<file path="src/rtl/processor_pkg.sv">
// Shared processor definitions: fetch state encoding, NOP and branch opcodes,
// and field widths used by the fetch stage and the hazard unit.
package processor_pkg;

  typedef enum logic [1:0] {
    ST_RUN      = 2'd0,
    ST_STALLED  = 2'd1,
    ST_FLUSHING = 2'd2
  } fetch_state_e;

  localparam logic [15:0] NOP_ENC       = 16'h0000;
  localparam logic [3:0]  BRANCH_OPCODE = 4'b1011;
  localparam int          OPCODE_W      = 4;
  localparam int          BUBBLE_W      = 2;

endpackage

</file>
<file path="src/rtl/fetch_bubble_counter.sv">
// Post-flush bubble countdown: loaded on a flush, decremented per bubble edge,
// paused otherwise. done means the current decrement reaches zero.
module fetch_bubble_counter #(
  parameter int CNT_W = 2
) (
  input  logic             clock,
  input  logic             reset,
  input  logic             load,
  input  logic [CNT_W-1:0] load_val,
  input  logic             dec,
  output logic             done
);

  logic [CNT_W-1:0] cnt_q, cnt_d;

  always_comb begin
    // NOTE: default assignment first so no path leaves cnt_d unassigned (no latch).
    cnt_d = cnt_q;
    if (load) begin
      cnt_d = load_val;
    end else if (dec && (cnt_q != '0)) begin
      cnt_d = cnt_q - CNT_W'(1);
    end
  end

  // NOTE: state flops use non-blocking assignment so all updates see pre-edge values.
  always_ff @(posedge clock or posedge reset) begin
    if (reset) cnt_q <= '0;
    else       cnt_q <= cnt_d;
  end

  assign done = (cnt_q <= CNT_W'(1));

endmodule

</file>
<file path="src/rtl/fetch_stage_register.sv">
// PC register plus IF/ID pipeline register with stall hold, flush redirect and
// NOP bubbles. Define FETCH_PERF_COUNTERS_EN to add saturating stall/flush counters.
module fetch_stage_register
  import processor_pkg::*;
#(
  parameter int                 DATA_W       = 16,
  parameter logic [DATA_W-1:0]  PC_RESET     = '0,
  parameter int                 PC_STEP      = 2,
  parameter int                 FLUSH_CYCLES = 1,
  parameter logic [DATA_W-1:0]  NOP_INST     = DATA_W'(NOP_ENC)
) (
  input  logic              clock,
  input  logic              reset,
  input  logic              stall_n,
  input  logic              flush,
  input  logic [DATA_W-1:0] branch_target,
  output logic [DATA_W-1:0] imem_addr,
  input  logic [DATA_W-1:0] imem_data,
  output logic [DATA_W-1:0] if_pc,
  output logic [DATA_W-1:0] if_inst,
  output logic [3:0]        if_opcode,
  output logic              if_valid
`ifdef FETCH_PERF_COUNTERS_EN
  ,
  output logic [15:0]       stall_count,
  output logic [15:0]       flush_count
`endif
);

  fetch_state_e      state_q, state_d;
  logic [DATA_W-1:0] pc_q, pc_d;
  logic [DATA_W-1:0] if_pc_q, if_pc_d;
  logic [DATA_W-1:0] if_inst_q, if_inst_d;
  logic              if_valid_q, if_valid_d;
  logic              bub_load, bub_dec, bub_done;

  fetch_bubble_counter #(.CNT_W(BUBBLE_W)) u_bubble (
    .clock    (clock),
    .reset    (reset),
    .load     (bub_load),
    .load_val (BUBBLE_W'(FLUSH_CYCLES - 1)),
    .dec      (bub_dec),
    .done     (bub_done)
  );

  // Priority: flush > stall > advance.
  always_comb begin
    state_d    = state_q;
    pc_d       = pc_q;
    if_pc_d    = if_pc_q;
    if_inst_d  = if_inst_q;
    if_valid_d = if_valid_q;
    bub_load   = 1'b0;
    bub_dec    = 1'b0;
    if (flush) begin
      pc_d       = branch_target;
      if_pc_d    = '0;
      if_inst_d  = NOP_INST;
      if_valid_d = 1'b0;
      bub_load   = 1'b1;
      state_d    = (FLUSH_CYCLES > 1) ? ST_FLUSHING : ST_RUN;
    end else if (!stall_n) begin
      state_d = ST_STALLED;
    end else if (state_q == ST_FLUSHING) begin
      if_inst_d  = NOP_INST;
      if_valid_d = 1'b0;
      bub_dec    = 1'b1;
      if (bub_done) state_d = ST_RUN;
    end else begin
      if_inst_d  = imem_data;
      if_pc_d    = pc_q;
      if_valid_d = 1'b1;
      pc_d       = pc_q + DATA_W'(PC_STEP);
      state_d    = ST_RUN;
    end
  end

  always_ff @(posedge clock or posedge reset) begin
    if (reset) begin
      state_q    <= ST_RUN;
      pc_q       <= PC_RESET;
      if_pc_q    <= '0;
      if_inst_q  <= NOP_INST;
      if_valid_q <= 1'b0;
    end else begin
      state_q    <= state_d;
      pc_q       <= pc_d;
      if_pc_q    <= if_pc_d;
      if_inst_q  <= if_inst_d;
      if_valid_q <= if_valid_d;
    end
  end

  assign imem_addr = pc_q;
  assign if_pc     = if_pc_q;
  assign if_inst   = if_inst_q;
  assign if_valid  = if_valid_q;
  assign if_opcode = if_inst_q[DATA_W-1 -: OPCODE_W];

`ifdef FETCH_PERF_COUNTERS_EN
  logic [15:0] stall_cnt_q, stall_cnt_d;
  logic [15:0] flush_cnt_q, flush_cnt_d;

  always_comb begin
    stall_cnt_d = stall_cnt_q;
    flush_cnt_d = flush_cnt_q;
    if (!flush && !stall_n && (stall_cnt_q != 16'hFFFF)) stall_cnt_d = stall_cnt_q + 16'd1;
    if (flush && (flush_cnt_q != 16'hFFFF))              flush_cnt_d = flush_cnt_q + 16'd1;
  end

  always_ff @(posedge clock or posedge reset) begin
    if (reset) begin
      stall_cnt_q <= '0;
      flush_cnt_q <= '0;
    end else begin
      stall_cnt_q <= stall_cnt_d;
      flush_cnt_q <= flush_cnt_d;
    end
  end

  assign stall_count = stall_cnt_q;
  assign flush_count = flush_cnt_q;
`endif

endmodule

</file>
<file path="config.mk">
export PLATFORM = ihp-sg13g2
export DESIGN_NAME = fetch_stage_register
export DESIGN_NICKNAME = d
export VERILOG_FILES = /design/src/rtl/processor_pkg.sv /design/src/rtl/fetch_bubble_counter.sv /design/src/rtl/fetch_stage_register.sv
export SDC_FILE = /design/constraint.sdc
export NUM_CORES = 1
export LEC_CHECK = 0
export BUFFER_PORTS_ARGS = -buffer_cell sg13g2_buf_2
export CORE_MARGIN = 17
export CORE_UTILIZATION = 54
export DETAILED_ROUTE_END_ITERATION = 16
export PLACE_DENSITY = 0.86
export REMOVE_ABC_BUFFERS = 1
export SETUP_SLACK_MARGIN = 0.1
export SYNTH_ARGS = -nofsm -noshare
export SYNTH_HDL_FRONTEND = slang
export SYNTH_HIERARCHICAL = 1
export SYNTH_SLANG_ARGS = --single-unit
</file>
<file path="constraint.sdc">
create_clock -name clock -period 2.4 [get_ports clock]
set_input_delay 0.6 -clock clock [delete_from_list [all_inputs] [get_ports clock]]
set_output_delay 0.6 -clock clock [all_outputs]
set_load 0.005 [all_outputs]
</file>
======== Yosys cells after proc, flatten, opt, wreduce, memory -nomap -nowiden ========
Cells that the tools add are included.
W data, S select, Z words.
storage, ports and cells
  register bits after elaboration ......... 53
  input bits .............................. 36
  output and inout port bits .............. 53
  logic and storage cells ................. 39
operators by class
  add/sub/neg operators ................... 2
  $lt $le $gt $ge ......................... 1
  equal/unequal tests ..................... 3
  muxes and demuxes ....................... 22
  reductions and logical operators ........ 5
operators by type and width
  kind                     count
  $mux W16                 9
  $add A16 B2 Y16 const B  1
  $mux W2                  6
  $mux W1                  7
  $reduce_bool A2 Y1       3
  $ne A4 B4 Y1 const B     1
  $eq A2 B2 Y1 const B     1
  $le A2 B1 Y1 const B     1
  $ne A2 B2 Y1 const B     1
  $reduce_and A2 Y1        1
  $sub A2 B1 Y2 const B    1
  $logic_and A1 B1 Y1      1

======== Logic depth before layout (Yosys ltp) ========
Gate-level depths: netlist of the first run.
  word-level depth ........................ 7
  depth in mapped cells ................... 5
  gate-level depth less buffers ........... 4

======== Least setup slack after synthesis of the first run ========
No wires, ideal clock.
  kind .................................... input to register
  from .................................... input stall_n
  to ...................................... register pc_q[13], in the netlist imem_addr[13]
  setup time .............................. 0.117 ns
  arrival time ............................ 1.155 ns
  required time ........................... 2.283 ns
  path slack .............................. 1.128 ns
  cell stages on the path ................. 5
  buffers on the path ..................... 1
  cells stage by stage .................... nand4_1 -> buf_2 -> nor4_2 -> xnor2_1 -> mux2_1
on the way
  word-level cells in the longest chain between the ends .. 2
RTL lines
  item                          RTL line                    source
  start, declared               fetch_stage_register.sv:14  input logic stall_n,
  $reduce_bool A2 Y1 (no line)  --
  $reduce_and A2 Y1 (no line)   --
  end signal, assigned          fetch_stage_register.sv:87  pc_q <= pc_d;
  end, declared                 fetch_stage_register.sv:31  logic [DATA_W-1:0] pc_q, pc_d;
Every way passes these cells.
A chain may end at the register's enable or synchronous reset.

======== Worst setup path in the final report of the first run ========
  from .................................... input stall_n
  to ...................................... register pc_q[14], in the netlist imem_addr[14]
Same word-level chain as after synthesis.

==> results.json, run 1 <==
{
  "ys_types": 18,
  "rows": 22,
  "clock.fmax_mhz": 703,
  "cts_sinks": 49,
  "post-cts-setup-buffers": 0,
  "finalCriticalPeriod_ps": 1420,
  "antenna_found_initial": 0,
  "drv_fanout": 0,
  "ys_ff_latch": 49,
  "rsz0062_at_grt": "false",
  "area_delta_synth_final_pct": 24.8,
  "coreArea_sq_mm": 0.00722,
  "yosys-top-cells-area": "dfrbpq_1, nand2_1, nand2b_1",
  "start_kind": "primary input",
  "die-area_sq_mm": 0.0148,
  "wirelength_um": 8280,
  "antennaDiodeCount": 0,
  "start_util": 0.572,
  "vdd_ir_drop_max_uv": 1910,
  "portBuffers": 88,
  "grt_pass1_vias": 2094,
  "viasPerCell": 5.48,
  "cp.arrival_ps": 1540,
  "muxShareOfSynthArea": 0.00878,
  "end_kind": "flop",
  "path_max_fanout": 7,
  "clkLatencyLatePin_ps": 230,
  "min-delay-start": "if_pc[5]",
  "dr.pass1.iters": 4,
  "cellLeakagePower_nw": 159,
  "timing.rr.start": "imem_addr[2]",
  "dieWidth_um": 121,
  "setup_viol": 0,
  "yosys.area.top_type_share": 0.581,
  "post-dp-hpwl_um": 6680,
  "min_period_over_period": 0.593,
  "fin_skew_ps": 3.63,
  "drt_iter0_markers": 88,
  "powerDensity_mw_per_mm2": 328,
  "track_usage": 0.0786,
  "clkTransAtPathRegs_ps": 50,
  "slew_viol_final": 0,
  "synthSimpleGateAreaFrac": 0.215,
  "die_h_um": 121,
  "synth_area_leader_cell": "dfrbpq_1",
  "cts-root-buf": "buf_4",
  "postLayoutCoreUtil": 0.713,
  "yosys_warnings": 3,
  "slew-limit-headroom": 0.829,
  "layout-drive-gt1-share": 0.280,
  "vias": 1941,
  "avgSynthCellArea_sq_um": 17.1,
  "syn_inst": 241,
  "ys.flop_type": "dfrbpq_1",
  "synthXorXnorAreaFrac": 0.0492,
  "drtAntennaViolNets": 0,
  "ctsLongestPathBuffers": 2,
  "hold_class": "reg -> reg",
  "routedWlPerCell_um": 23.4,
  "status": "complete, no violations",
  "grt_pass1_wl_um": 12900,
  "syn_area_sq_mm": 0.00413,
  "ys_top_cells_by_count": "dfrbpq_1, nand2_1, nand2b_1, a21oi_1, buf_1",
  "detail_route.drc_violations": 0,
  "cts_tree": "done",
  "tightestPinTransition_ps": 428,
  "synth-compound-area-share": 0.102,
  "cap_violations": 0,
  "ios": 89,
  "place_congestion": 0.513,
  "htreeDepth": 3,
  "seq_area_frac_synth": 0.581,
  "crit_type": "in -> reg",
  "hold_viol_final": 0,
  "critPathLaunch": "stall_n",
  "nWellTaps": 0,
  "post_cts_resized": 0,
  "layout.nets": 385,
  "gr-total-overflow": 0,
  "finalSetupTns_ps": 0,
  "cp.required_ps": 2520,
  "postCtsHoldBufs": 0,
  "grt_start_max_net_pins": 9,
  "numCtsBuffers": 9,
  "synth_comb_area_leader": "simple AND/OR/NAND/NOR gates"
}
-- layout by cell type, fill, tap and decap left out --
| master | netlist | routed |
|---|---|---|
| buf_4 | 1 | 9 |
| buf_1 | 18 | 29 |
| inv_1 | 5 | 12 |
| buf_2 | 1 | 88 |
| nand4_1 | 5 | 5 |
| nand3_1 | 4 | 4 |
| a21oi_1 | 32 | 32 |
| xnor2_1 | 11 | 11 |
| dfrbpq_1 | 49 | 49 |
| nor3_1 | 7 | 7 |
| nand2b_1 | 33 | 33 |
| nor2_1 | 5 | 5 |
| mux2_1 | 2 | 2 |
| nand2_1 | 49 | 49 |
| a21o_1 | 1 | 1 |
| o21ai_1 | 13 | 13 |
| nor4_2 | 2 | 2 |
| xor2_1 | 3 | 3 |
-- worst paths after layout --
| kind | end | slack, ps | depth (start not counted) |
|---|---|---|---|
| min in group asynchronous | if_inst[12] | 720 | 2 |
| worst min register to register | if_pc[5] | 310 | 2 |
| worst min-delay path | if_pc[5] | 310 | 2 |
| max in group asynchronous | if_inst[10] | 1190 | 4 |
| worst max register to register | imem_addr[14] | 1170 | 4 |
| worst max-delay path | imem_addr[14] | 980 | 5 |
-- report_power, final --
part	total [mW]	switching [mW]	internal (mW)
Combinational	0.167	0.0801	0.0872
Sequential	1.20	0.0342	1.16
Clock	0.325	0.178	0.147
-- registers in the layout (all words and copies together), names as in the netlist --
name       flops
if_valid       1
imem_addr     16
if_inst       16
if_pc         16
-- final cells by class --
cell class | instances | area (sq um)
clock buffer | 9 | 131
multi-input combinational | 167 | 1550
timing repair buffer | 117 | 1010
sequential | 49 | 2400
inverter | 5 | 27.2
clock inverter | 7 | 38.1
fill | 346 | 2070
-- kinds of logic after synthesis --
family          after synthesis
flops                        49
mux                           2
buf+inv                      25
compound gates               46
xor+xnor                     14
simple gates                105
-- per-stage QoR --
stage / area [sq um] / std cells / worst slack [ps] / hold slack [ps] / total power, mW
detailed placement: 4990 / 338 / 760 / 295 / 1.38
finish: 5150 / 354 / 978 / 306 / 1.69
floorplan: 3980 / 221 / 735 / 279 / 1.27
global route: 5150 / 354 / 909 / 321 / 1.75
CTS: 5150 / 354 / 1000 / 309 / 1.70
global placement: 4990 / 338 / 767 / 288 / 1.37
-- worst max-delay path, stage by stage --
cell,delay [ps]
buf_2,90
nand4_1,390
nor2_1,240
a21o_1,160
nand3_1,60
-- routing by layer --
metal,global-route usage,vias to the layer above,wire (um)
Metal1,-,1046,-
Metal2,0.198,872,4390
Metal3,0.125,23,3770
Metal4,0,0,126
Metal5,0,-,0
Power figures use the tool's default switching activity.
==> run 2, diff against run 1 <==
Settings changed: CORE_UTILIZATION 54 to 46, PLACE_DENSITY 0.86 to 0.78.
Clock period 2.4 ns to 1.14 ns, I/O delays scaled along.
==> results.json, run 2 (synthesis gave the netlist of run 1 again) <==
{
  "post-dp-hpwl_um": 7020,
  "ctsLongestPathBuffers": 2,
  "layout_setup_ws_ps": 137,
  "dieWidth_um": 129,
  "path_buf_inv": 1,
  "switching_share": 0.177,
  "start_kind": "flop",
  "cts_tree": "done",
  "ff_latch_area_sq_mm": 0.00240,
  "critPathLaunch": "imem_addr[9]",
  "place_congestion": 0.499,
  "place_area_sq_mm": 0.00515,
  "final_common_cell": "buf_2",
  "slew-limit-headroom": 0.907,
  "crit_path_cell_trace": "nand4_1 > buf_2 > nor4_2 > xnor2_1 > mux2_1",
  "finalCriticalPeriod_ps": 1000,
  "clkLatencyLatePin_ps": 230,
  "min_period_over_period": 0.880,
  "hold_viol_final": 0,
  "hold_class": "in -> reg",
  "clock.fmax_mhz": 997,
  "drv_fanout": 0,
  "viasPerCell": 5.34,
  "crit_family": "flip-flops",
  "ios": 89,
  "worst_path_max_delay_cell": "dfrbpq_1",
  "grt_pass1_vias": 2159,
  "fin_skew_ps": 3.01,
  "drtAntennaViolNets": 0,
  "track_usage": 0.0718,
  "finalSetupTns_ps": 0,
  "cts-root-buf": "buf_4",
  "crit_type": "reg -> reg",
  "slew_viol_final": 0,
  "slowest_delay_ps": 270,
  "area_delta_synth_final_pct": 29.6,
  "numCtsBuffers": 9,
  "power.total_mw": 3.60,
  "status": "complete, no violations",
  "internal-power_mw": 2.97,
  "timing.rr.start": "imem_addr[9]",
  "gr-total-overflow": 0,
  "vias": 1974,
  "setup_viol": 0,
  "rows": 24,
  "dr.pass1.iters": 4,
  "cap_violations": 0,
  "grt_pass1_wl_um": 13300,
  "fin_area_sq_mm": 0.00535,
  "nWellTaps": 0,
  "place_ws_ps": 15.7,
  "r2r_end": "imem_addr[13]",
  "cp.required_ps": 1250,
  "reg2regPathDepth": 5,
  "power_switching_mw": 0.637,
  "combPwrFrac": 0.111,
  "cp.depth": 5,
  "fillers": 465,
  "die_h_um": 129,
  "layout.nets": 401,
  "htreeDepth": 3,
  "layout-drive-gt1-share": 0.314,
  "most-common-layout-cells": "buf_2, nand2_1, dfrbpq_1",
  "dp_cells": 352,
  "antennaDiodeCount": 0,
  "drt_iter0_markers": 78,
  "clkTransAtPathRegs_ps": 50,
  "grt_start_max_net_pins": 9,
  "p_seq_frac": 0.696,
  "multi_input_area_sq_mm": 0.00156,
  "antenna_found_initial": 0,
  "end_kind": "flop",
  "cp.arrival_ps": 1120,
  "routedWlPerCell_um": 23.5,
  "vdd_ir_drop_max_uv": 7200,
  "r2r_setup_slack_ps": 140,
  "detail_route.drc_violations": 0,
  "start_util": 0.484,
  "powerDensity_mw_per_mm2": 673,
  "cellLeakagePower_nw": 227,
  "wirelength_um": 8690,
  "coreArea_sq_mm": 0.00853,
  "instances_no_fill": 370,
  "crit_end": "imem_addr[13]",
  "tightestPinTransition_ps": 233,
  "cts_sinks": 49,
  "path_max_fanout": 6,
  "rsz0062_at_grt": "true",
  "portBuffers": 88,
  "clkPwrFrac": 0.193,
  "die-area_sq_mm": 0.0166
}
[run 2: per-stage QoR]
stage          hold slack [ps]  utilization
6_report                   218        0.627
5_1_grt                    201        0.627
4_1_cts                    208        0.623
3_5_place_dp               291        0.603
3_3_place_gp               290        0.603
2_1_floorplan              279            -
[run 2: final cells by class]
| cell class | instances | area share |
|---|---|---|
| Multi-Input combinational cell | 167 | 0.292 |
| Clock inverter | 7 | 0.00712 |
| Sequential cell | 49 | 0.449 |
| Timing Repair Buffer | 133 | 0.222 |
| Inverter | 5 | 0.00508 |
| Clock buffer | 9 | 0.0244 |
[run 2: what timing repair did]
item,4_1_cts,5_1_grt
endpoints found under the setup margin,0,6
setup buffers,0,2
gates resized for setup,0,5
hold buffers,0,0
[run 2: power groups by stage]
stage	Clock [mW]	Combinational, mW	Sequential [mW]
after global placement	0	0.390	2.53
after global routing	0.765	0.445	2.51
after detailed placement	0	0.402	2.54
after CTS	0.706	0.405	2.51
after floorplan	0	0.135	2.54
final	0.695	0.401	2.51
[run 2: worst min path at each step]
stage	cells past startpoint	start	end	slack, ps
2_1_floorplan	2	if_valid	if_valid	280
3_3_place_gp	2	if_valid	if_valid	290
3_5_place_dp	2	if_valid	if_valid	290
4_1_cts	3	branch_target[15]	imem_addr[15]	210
5_1_grt	3	branch_target[15]	imem_addr[15]	200
6_report	3	branch_target[12]	imem_addr[12]	220
[run 2: tightest hold or removal path: stages]
cell     delay, ps
buf_2           60
nand2_1         30
o21ai_1         40
[run 2: per-layer routing]
layer,vias up,share of wire,routed length (um),track usage
Metal4,0,0.011,98,0.00115
Metal2,878,0.53,4640,0.177
Metal1,1077,-,-,-
Metal5,-,0,0,0
Metal3,19,0.45,3950,0.116
